File: src/rtl/imem_arbiter.sv
// imem_arbiter: shares the instruction memory read port between
// the fetch unit (F) and the debug port (D), one read at a time.
module imem_arbiter #(
    parameter int ADDR_WIDTH = 32,
    parameter int DATA_WIDTH = 32,
    parameter int MAX_WAIT   = 4
) (
    input  logic                  clk,
    input  logic                  rst_n,
    input  logic                  f_req_valid,
    output logic                  f_req_ready,
    input  logic [ADDR_WIDTH-1:0] f_req_addr,
    input  logic                  f_flush,
    output logic                  f_resp_valid,
    input  logic                  f_resp_ready,
    output logic [DATA_WIDTH-1:0] f_resp_data,
    input  logic                  d_req_valid,
    output logic                  d_req_ready,
    input  logic [ADDR_WIDTH-1:0] d_req_addr,
    output logic                  d_resp_valid,
    input  logic                  d_resp_ready,
    output logic [DATA_WIDTH-1:0] d_resp_data,
    output logic [ADDR_WIDTH-1:0] mem_addr,
    input  logic [DATA_WIDTH-1:0] mem_rdata,
    output logic                  busy
);

    typedef enum logic [1:0] {
        IDLE,
        READ,
        RESP
    } state_t;

    state_t                state_q;
    state_t                state_nx;
    logic                  owner_q;
    logic [ADDR_WIDTH-1:0] addr_q;
    logic [DATA_WIDTH-1:0] data_q;
    logic [3:0]            wait_q;

    logic d_pri;
    logic grant_f;
    logic grant_d;
    logic f_hs;
    logic d_hs;
    logic f_kill;
    logic f_done;
    logic d_done;

    // Arbitration, handshakes, flush and response channel decode
    always_comb begin
        d_pri   = wait_q >= 4'(MAX_WAIT);
        grant_d = d_req_valid && (!f_req_valid || d_pri);
        grant_f = f_req_valid && !grant_d;

        f_req_ready = rst_n && (state_q == IDLE) && grant_f;
        d_req_ready = rst_n && (state_q == IDLE) && grant_d;
        f_hs        = f_req_valid && f_req_ready;
        d_hs        = d_req_valid && d_req_ready;

        // A flush coinciding with a consumed response lets it complete.
        f_kill = !owner_q && f_flush
              && ((state_q == READ)
              || ((state_q == RESP) && !f_resp_ready));

        f_resp_valid = (state_q == RESP) && !owner_q && !f_kill;
        d_resp_valid = (state_q == RESP) && owner_q;
        f_resp_data  = f_resp_valid ? data_q : '0;
        d_resp_data  = d_resp_valid ? data_q : '0;

        f_done = f_resp_valid && f_resp_ready;
        d_done = d_resp_valid && d_resp_ready;

        mem_addr = addr_q;
        busy     = state_q != IDLE;
    end

    // Next-state logic
    always_comb begin
        state_nx = state_q;
        unique case (state_q)
            IDLE: if (f_hs || d_hs) state_nx = READ;
            READ: state_nx = f_kill ? IDLE : RESP;
            RESP: if (f_kill || f_done || d_done) state_nx = IDLE;
            default: state_nx = IDLE;
        endcase
    end

    // State, request capture, read data capture and starvation counter
    always_ff @(posedge clk or negedge rst_n) begin
        if (!rst_n) begin
            state_q <= IDLE;
            owner_q <= 1'b0;
            addr_q  <= '0;
            data_q  <= '0;
            wait_q  <= '0;
        end else begin
            state_q <= state_nx;
            if ((state_q == IDLE) && (f_hs || d_hs)) begin
                owner_q <= d_hs;
                addr_q  <= d_hs
                         ? {d_req_addr[ADDR_WIDTH-1:2], 2'b00}
                         : {f_req_addr[ADDR_WIDTH-1:2], 2'b00};
                if (d_hs) begin
                    wait_q <= '0;
                end else if (d_req_valid && (wait_q != 4'hF)) begin
                    wait_q <= wait_q + 4'd1;
                end
            end
            if ((state_q == READ) && !f_kill) begin
                data_q <= mem_rdata;
            end
        end
    end

endmodule

File: config.mk
export PLATFORM = asap7
export DESIGN_NAME = imem_arbiter
export DESIGN_NICKNAME = d
export VERILOG_FILES = /design/src/rtl/imem_arbiter.sv
export SDC_FILE = /design/constraint.sdc
export NUM_CORES = 1
export LEC_CHECK = 0
export BUFFER_PORTS_ARGS = -buffer_cell BUFx2_ASAP7_75t_R
export CAP_MARGIN = 20
export CORE_MARGIN = 1.5
export CORE_UTILIZATION = 40
export CORNER = BC
export DETAILED_ROUTE_END_ITERATION = 12
export PLACE_DENSITY = 0.75
export SYNTH_ARGS = -nofsm -noshare
export SYNTH_HDL_FRONTEND = slang
export SYNTH_SLANG_ARGS = --single-unit
File: constraint.sdc
# times in ps, capacitances in fF
create_clock -name clk -period 235 [get_ports clk]
set_input_delay 11.75 -clock clk [delete_from_list [all_inputs] [get_ports clk]]
set_output_delay 11.75 -clock clk [all_outputs]
set_load 5 [all_outputs]
==> results of run 1 <==
-- per-layer routing --
layer	wire [um]	GRT usage [%]
M6	0	0
M3	866	17.5
M2	627	18.9
M4	282	4.25
M5	100	3.01
M7	0	0
-- registers in the layout, summed over array words and instances (netlist names) --
signal	flops
mem_addr	30
state_q	2
owner_q	1
data_q	32
wait_q	4
-- placed cells by master (no fill, tap or decap), types with 3 or more instances in the layout --
cell type	instances
BUFx2	357
BUFx6f	8
BUFx3	11
NAND2x1	3
DFFASRHQNx1	69
TIEHIx1	69
INVx1	99
AO21x1	35
NAND3x1	31
BUFx4	9
AND2x2	33
NOR2x1	67
OA31x2	30
AND3x1	65
INVx4	4
-- cell families after synthesis --
kind of cell / share of synthesized area [%]
compound gates: 16.1
simple gates: 31.2
other cells: 0.135
flops: 40.3
buf+inv: 12.3
-- layout make-up --
type                       instances  area share (%)
clock buffer                      12            1.54
clock inverter                     4           0.360
inverter                         100            4.60
multi-input combinational        277            31.7
sequential                        69            26.9
tap                               92            2.76
tie                               71            3.19
timing repair buffer             376            29.0
-- per-stage QoR --
stage / setup TNS, ps / setup slack [ps] / instance area, um2 / utilization (%) / hold slack, ps
finish: 0 / 7.04 / 97.2 / 61.7 / 3.04
global route: -0.256 / -0.143 / 97.2 / 61.7 / 0.150
CTS: 0 / 0.299 / 95.8 / 60.8 / 0.00284
detailed placement: 0 / 28.7 / 82.9 / 52.6 / 17.3
global placement: 0 / 29.8 / 82.9 / 52.6 / 17.6
floorplan: 0 / 55.2 / 67.9 / - / -5.15
-- worst max-delay path: stages, from the launching register on --
cell and delay (ps):
DFFASRHQNx1 52, BUFx6f 19, INVx1 6, OR3x1 24
BUFx6f 23, NOR2x1 13, BUFx2 22
-- report_power, final --
group | switching [uW] | internal [uW]
clock | 171 | 168
sequential | 166 | 733
combinational | 782 | 650
-- final timing paths --
check	start	endpoint	slack, ps	cells past startpoint
max	state_q[0]$_DFFE_PN0P_	d_resp_data[22]	7	6
min	f_req_addr[10]	mem_addr[10]$_DFFE_PN0P_	3	4
max reg2reg	state_q[1]$_DFFE_PN0P_	mem_addr[3]$_DFFE_PN0P_	23	6
min reg2reg	wait_q[3]$_DFFE_PN0P_	wait_q[3]$_DFFE_PN0P_	44	1
max in group asynchronous	rst_n	data_q[0]$_DFFE_PN0P_	184	5
min in group asynchronous	rst_n	state_q[0]$_DFFE_PN0P_	12	5
-- repair_timing --
| action | 4_1_cts | 5_1_grt |
|---|---|---|
| gates cloned | 1 | 0 |
| endpoints found under the setup margin | 59 | 25 |
| hold buffers | 145 | 15 |
| resized for setup | 5 | 7 |
| pin swaps | 1 | 0 |
| hold endpoints to repair | 122 | 15 |
| setup buffers | 3 | 1 |
==> summary.txt, run 1 <==
Status
  – Status: finished, final reports clean

Timing
  – Max Fclk: 4390 MHz
  – Worst-Margin Slew: 101 ps
  – Tmin final: 228 ps
  – Clk_skew: 2.91 ps
  – Hold Violations, Final: 0
  – Final number of max-transition violations: 0
  – Final period util: 97.0%
  – Max transition margin: 68.4%
  – Final Setup Violations: 0

Global route
  – Total congestion overflow: 0
  – Tot GR Track Use: 8.92%
  – First-pass GRT wire length: 2.83 mm
  – Vias in the first global route: 5532
  – Largest net degree at the start of global routing: 66

Detailed routing
  – Vias per cell: 6.04
  – 1st-iter DRT viols: 113
  – Drt first pass iters: 4
  – Vias: 6042
  – Remaining DRCs: 0
  – Routed wire length: 1.88 mm
  – Wirelength per Cell: 1.87 um
  – ANT nets after route: 0

Critical path
  – Setup crit end kind: output port
  – Crit path max fanout: 25
  – Required time worst endpoint: 223 ps
  – Critical Path AT: 216 ps
  – CP Class: register to output port
  – Worst setup SP type: register

Yosys
  – Top post-synthesis cells by count: INVx1, DFFASRHQNx1, NOR2x1
  – Most common cell in the netlist: INVx1
  – Netlist cell types: 25
  – Avg Cell Area, Syn: 0.133 um2
  – Seq/Total Area, Yosys: 40.3%
  – Synth warn: 1
  – Post-Syn Instances: 489
  – Leading area contributor after synthesis: DFFASRHQNx1
  – Async SR Flop Fraction: 100%
  – Post-synth top area share: 40.3%
  – Post-Syn Area: 64.9 um2
  – Synth area leaders: DFFASRHQNx1, OA31x2, NOR2x1
  – Register bit count reported by yosys: 69
  – Most used DFF post-synth: DFFASRHQNx1

Min path
  – Hold WC Path Type: input pin to register

Power
  – VDD IR-drop max: 7420 uV
  – Leak pwr: 0.0488 uW
  – Total power: 2670 uW
  – Pwr Density: 27500 mW/mm2

Clocking
  – CTS Sinks: 69
  – CTS max path bufs: 2
  – H-tree Lvls: 3
  – Worst skew pair latency: 47 ps
  – Root Buffer Master: BUFx4
  – Clock buffer count from CTS: 9
  – Clock transition at path regs: 18 ps
  – CTS tree: done

Cells and area
  – Ant. Diodes: 0
  – Layout cell share with drive strength beyond 1: 50.8%
  – Layout Cells excl Fill: 1001
  – Final layout net count: 1007
  – Synth-to-layout area growth: 49.9%
  – Register area: 26.2 um2
  – Multi-input gate area: 30.8 um2
  – Fillers: 781

Place
  – Routability cong.: 0.556
  – Placed Cells: 820
  – Input/output buffers: 197
  – DP HPWL: 1.23 mm

Die
  – Die Ht: 15.7 um
  – Chip width: 15.7 um
  – Die Area: 248 um2
  – Starting Density: 41.1%
  – Row Count: 46
  – Io pins: 204
  – Core ar.: 158 um2

Flow run
  – Max-Cap Viols: 0
No activity file was read; power rests on OpenSTA's default activity.
==> inputs of run 2 (changes only) <==
Clock period 235 ps to 240 ps, I/O delays scaled along.
==> summary.txt, run 2 (same netlist as run 1, synthesis figures left out) <==
Cells and area
  – Commonest cells after routing, fill and taps aside: BUFx2, INVx1, DFFASRHQNx1, TIEHIx1, NOR2x1
  – Largest register FFs: 32 (unchanged)
  – Layout cell share with drive strength beyond 1: 49.0% (-1.8 points)
  – Most common cell after layout, fill and taps aside: BUFx2
  – Final core occ: 60.1% (-1.6 points)
  – Final layout net count: 979 (-2.8%)
  – Ant. Diodes: 0 (unchanged)
  – Layout Cells excl Fill: 971 (-3.0%)
  – Most flop-heavy register: data_q
  – Synth-to-layout area growth: 46.1%

Place
  – Input/output buffers: 197 (unchanged)
  – Placed Cells: 820 (unchanged)
  – Routability cong.: 0.554 (-0.34%)
  – DP HPWL: 1.24 mm (+0.29%)

Timing
  – Tmin final: 229 ps
  – Worst-Margin Slew: 158 ps (+56.8 ps)
  – Final number of max-transition violations: 0 (unchanged)
  – Unrepaired setup endpoints after global routing: false
  – Hold Violations, Final: 0 (unchanged)
  – Setup_tns: 0 ps (unchanged)
  – Clk_skew: 2.92 ps (+0.0107 ps)
  – Max Fclk: 4360 MHz
  – Max transition margin: 50.6% (-18 points)
  – Final Setup Violations: 0 (unchanged)
  – Final period util: 95.5%

Clocking
  – Root Buffer Master: BUFx4
  – CTS max path bufs: 2 (unchanged)
  – Clock buffer count from CTS: 9 (unchanged)
  – CTS tree: done
  – Clock transition at path regs: 17 ps (about the same)
  – H-tree Lvls: 3 (unchanged)
  – CTS Sinks: 69 (unchanged)
  – Worst skew pair latency: 46 ps (about the same)

Flow run
  – Max-Cap Viols: 0 (unchanged)

Global route
  – Largest net degree at the start of global routing: 58 (-12%)
  – Vias in the first global route: 5583 (+0.92%)
  – First-pass GRT wire length: 2.82 mm (-0.25%)
  – Total congestion overflow: 0 (unchanged)
  – Tot GR Track Use: 8.88% (-0.041 points)

Die
  – Io pins: 204 (unchanged)
  – Core ar.: 158 um2 (unchanged)
  – Row Count: 46 (unchanged)
  – Chip width: 15.7 um (unchanged)
  – Die Ht: 15.7 um (unchanged)
  – Die Area: 248 um2 (unchanged)
  – Starting Density: 41.1% (unchanged)

Power
  – Pwr Density: 27400 mW/mm2 (-0.29%)
  – VDD IR-drop max: 7220 uV (-2.7%)
  – Leak pwr: 0.0470 uW (-3.7%)

Detailed routing
  – Remaining DRCs: 0 (unchanged)
  – ANT nets after route: 0 (unchanged)
  – Wirelength per Cell: 1.86 um (-0.98%)
  – Drt first pass iters: 4 (unchanged)
  – Vias: 5729 (-5.2%)
  – Vias per cell: 5.90 (-2.3%)
  – Routed wire length: 1.80 mm (-3.9%)
  – 1st-iter DRT viols: 100 (-12%)

Critical path
  – Critical Path AT: 217 ps (about the same)
  – Worst setup SP type: register
  – Required time worst endpoint: 228 ps (+5 ps)
  – Crit path max fanout: 25 (unchanged)
  – CP Class: register to output port
  – Setup crit end kind: output port

Min path
  – Hold WC Path Type: input pin to register

Status
  – Status: finished, final reports clean
[run 2: cell count changes in the layout (fill, tap and decap cells not counted), moves of 2 or more]
cell / change
BUFx6f: -5
INVx4: -4
BUFx3: +4
BUFx8: +2
BUFx2: -26
[run 2: final cells by class]
class	instances	area, um2
Timing Repair Buffer	349	25.9
Sequential cell	69	26.2
Tap cell	92	2.68
Fill cell	813	62.8
Tie cell	71	3.11
Multi-Input combinational cell	276	30.7
Clock buffer	14	1.85
Inverter	100	4.43
[run 2: report_power, final]
part           switching [uW]  internal [uW]  leakage (uW)
sequential                167            719       0.00793
combinational             751            618        0.0376
clock                     150            192       0.00152
[run 2: final timing paths]
kind                                   startpoint                  endpoint  slack (ps)  cells after the start
max reg2reg                state_q[0]$_DFFE_PN0P_  mem_addr[28]$_DFFE_PN0P_          18                      5
max                           owner_q$_DFFE_PN0P_              d_resp_valid          11                      4
max in group asynchronous                   rst_n  mem_addr[16]$_DFFE_PN0P_         174                      4
min in group asynchronous                   rst_n     wait_q[1]$_DFFE_PN0P_          10                      4
min reg2reg                 wait_q[3]$_DFFE_PN0P_     wait_q[3]$_DFFE_PN0P_          45                      1
min                                f_req_addr[25]  mem_addr[25]$_DFFE_PN0P_           3                      4
[run 2: what timing repair did]
action,4_1_cts,5_1_grt
resized for setup,1,1
pin swaps,0,1
setup buffers,0,3
hold endpoints to repair,78,0
endpoints found under the setup margin,1,40
hold buffers,134,0
[run 2: per-stage QoR]
stage | hold slack, ps | worst slack [ps] | power, uW | instance area [um2]
floorplan | -4.90 | 60.0 | 1850 | 67.9
global placement | 19.0 | 37.5 | 2100 | 82.9
detailed placement | 19.1 | 37.2 | 2110 | 82.9
CTS | 1.60 | 5.62 | 2590 | 94.5
global route | 0.0318 | 4.22 | 2680 | 94.8
finish | 3.40 | 10.7 | 2600 | 94.8
[run 2: critical path, stage by stage (launching register included)]
cell and delay [ps]:
DFFASRHQNx1 67, OR3x1 33, BUFx6f 22, INVx1 14, BUFx2 22
[run 2: per-layer routing]
layer | GRT usage (%) | part of all wire, % | vias up | wire (um)
M1 | - | - | 2236 | -
M2 | 19.2 | 36 | 2952 | 644
M3 | 17.2 | 45 | 443 | 807
M4 | 3.67 | 14 | 98 | 246
M5 | 3.49 | 5.7 | 0 | 103
M6 | 0 | 0 | 0 | 0
M7 | 0 | 0 | - | 0
==> inputs of run 3 (changes only) <==
Settings changed: CELL_PAD_IN_SITES_DETAIL_PLACEMENT set to 0, CELL_PAD_IN_SITES_GLOBAL_PLACEMENT set to 2, CORE_UTILIZATION 40 to 31, PLACE_DENSITY 0.75 to 0.9.
==> summary.txt, run 3 (same netlist as run 1, synthesis figures left out) <==
Cells and area
  – Ant. Diodes: 0 (unchanged)
  – Design Area, Final: 98.5 um2 (+3.9%)
  – Fillers: 1107 (+36%)
  – Layout Cells excl Fill: 1033 (+6.4%)
  – Layout cell share with drive strength beyond 1: 51.8% (+2.7 points)
  – Commonest cells after routing, fill and taps aside: BUFx2, INVx1, DFFASRHQNx1, TIEHIx1, NOR2x1
  – Largest register FFs: 32 (unchanged)
  – Most common cell after layout, fill and taps aside: BUFx2
  – Synth-to-layout area growth: 51.9%
  – Most flop-heavy register: data_q
  – Final layout net count: 1025 (+4.7%)

Critical path
  – Crit path max fanout: 32 (+28%)
  – CP Class: register to output port
  – CP Buf/Inv Count: 2 (-1)
  – Worst setup SP type: register
  – Setup crit end kind: output port
  – Largest delay contributor family on the critical path: flip-flops
  – CP max stage cell: DFFASRHQNx1
  – Worst path cell trace: AND4x1 > NAND2x2 > INVx5 > BUFx2
  – Critical Path AT: 221 ps (+4 ps)
  – Crit-path max cell delay: 57 ps (-10 ps)
  – Required time worst endpoint: 228 ps (about the same)
  – Worst R2R Setup Slack: 19 ps (+2 ps)

Timing
  – Tmin final: 233 ps (+3.63 ps)
  – Unrepaired setup endpoints after global routing: false
  – Setup_tns: 0 ps (unchanged)
  – Final period util: 97.1% (+1.5 points)
  – Final number of max-transition violations: 0 (unchanged)
  – Worst-Margin Slew: 121 ps (-36.9 ps)
  – Max Fclk: 4290 MHz (-1.6%)
  – Hold WS: 2.80 ps (-0.600 ps)
  – Max transition margin: 62.1% (+12 points)
  – Clk_skew: 3.84 ps (+0.923 ps)
  – Hold Violations, Final: 0 (unchanged)
  – Final Setup Violations: 0 (unchanged)

Power
  – Total power: 2580 uW (-0.73%)
  – Pwr Density: 26200 mW/mm2 (-4.5%)
  – VDD IR-drop max: 7740 uV (+7.2%)
  – Leak pwr: 0.0489 uW (+4.0%)

Die
  – Die Ht: 17.5 um (+11%)
  – Row Count: 53 (+15%)
  – Core ar.: 206 um2 (+31%)
  – Chip width: 17.5 um (+11%)
  – Starting Density: 31.4% (-9.7 points)
  – Io pins: 204 (unchanged)
  – Die Area: 305 um2 (+23%)

Detailed routing
  – Drt first pass iters: 2 (-2)
  – Vias per cell: 5.76 (-2.5%)
  – 1st-iter DRT viols: 119 (+19%)
  – Routed wire length: 1.90 mm (+5.5%)
  – ANT nets after route: 0 (unchanged)
  – Wirelength per Cell: 1.84 um (-0.79%)
  – Vias: 5945 (+3.8%)
  – Remaining DRCs: 0 (unchanged)

Global route
  – Largest net degree at the start of global routing: 50 (-14%)
  – Tot GR Track Use: 7.42% (-1.5 points)
  – Total congestion overflow: 0 (unchanged)
  – Vias in the first global route: 5692 (+2.0%)
  – First-pass GRT wire length: 2.88 mm (+2.1%)

Place
  – Placed Area: 83.3 um2 (+0.56%)
  – Routability cong.: 0.541 (-2.4%)
  – DP HPWL: 1.29 mm (+4.5%)
  – Input/output buffers: 197 (unchanged)
  – Placed Cells: 834 (+1.7%)

Clocking
  – Root Buffer Master: BUFx4
  – CTS tree: done
  – Clock transition at path regs: 20 ps (+3 ps)
  – Worst skew pair latency: 48 ps (+2 ps)
  – CTS max path bufs: 2 (unchanged)
  – Clock buffer count from CTS: 9 (unchanged)
  – H-tree Lvls: 3 (unchanged)
  – CTS Sinks: 69 (unchanged)

Min path
  – Hold WC Path Type: input pin to register

Status
  – Status: finished, final reports clean

Flow run
  – Max-Cap Viols: 0 (unchanged)
[run 3: cell types whose count changed in the layout (fill, tap and decap cells not counted), sizes merged]
cell and delta:
OA211 +1, BUF +42, INV +5
[run 3: report_power, final]
part / switching, uW / internal (uW) / leakage, uW
logic: 760 / 630 / 0.0397
clock network: 172 / 139 / 0.00128
registers: 158 / 717 / 0.00793
[run 3: repair_timing]
| action | 4_1_cts | 5_1_grt |
|---|---|---|
| resized for setup | 3 | 0 |
| hold endpoints to repair | 92 | 17 |
| setup endpoints to repair | 61 | 29 |
| pin swaps | 1 | 0 |
| hold buffers | 164 | 17 |
| setup buffers | 0 | 1 |
| cloned | 1 | 0 |
[run 3: path summary, 6_finish.rpt]
path / from / endpoint / depth (start not counted)
min reg2reg: wait_q[3]$_DFFE_PN0P_ / wait_q[3]$_DFFE_PN0P_ / 1
min in group asynchronous: rst_n / state_q[1]$_DFFE_PN0P_ / 3
max in group asynchronous: rst_n / data_q[24]$_DFFE_PN0P_ / 3
max: state_q[1]$_DFFE_PN0P_ / d_req_ready / 4
max reg2reg: state_q[1]$_DFFE_PN0P_ / mem_addr[26]$_DFFE_PN0P_ / 5
min: f_req_addr[24] / mem_addr[24]$_DFFE_PN0P_ / 4
[run 3: worst reg2reg max path, stage delays in order (launching register included)]
cell,delay [ps]
DFFASRHQNx1,57
AND4x1,37
NAND2x2,15
INVx5,16
OA31x2,68
BUFx2,13
[run 3: cell type report]
type	instances	area (um2)	area share [%]
clock buffers	11	1.27	1.29
repair buffers	394	29.2	29.7
inverters	100	4.43	4.50
flip-flops and latches	69	26.2	26.6
well taps	106	3.09	3.14
clock inverters	5	0.408	0.414
multi-input cells	277	30.8	31.3
tie cells	71	3.11	3.15
[run 3: stage by stage]
step | worst slack (ps) | util [%]
floorplan | 60.0 | -
global placement | 34.8 | 40.4
detailed placement | 34.5 | 40.4
CTS | 0.916 | 47.1
global route | 0.690 | 47.7
finish | 7.08 | 47.7
[run 3: metal layers]
layer / GRT usage [%] / part of all wire [%] / wire [um]
M7: 0 / 0 / 0
M6: 0 / 0 / 0
M5: 2.81 / 5.4 / 102
M4: 3.23 / 11 / 206
M3: 13.9 / 43 / 827
M2: 16.6 / 40 / 765
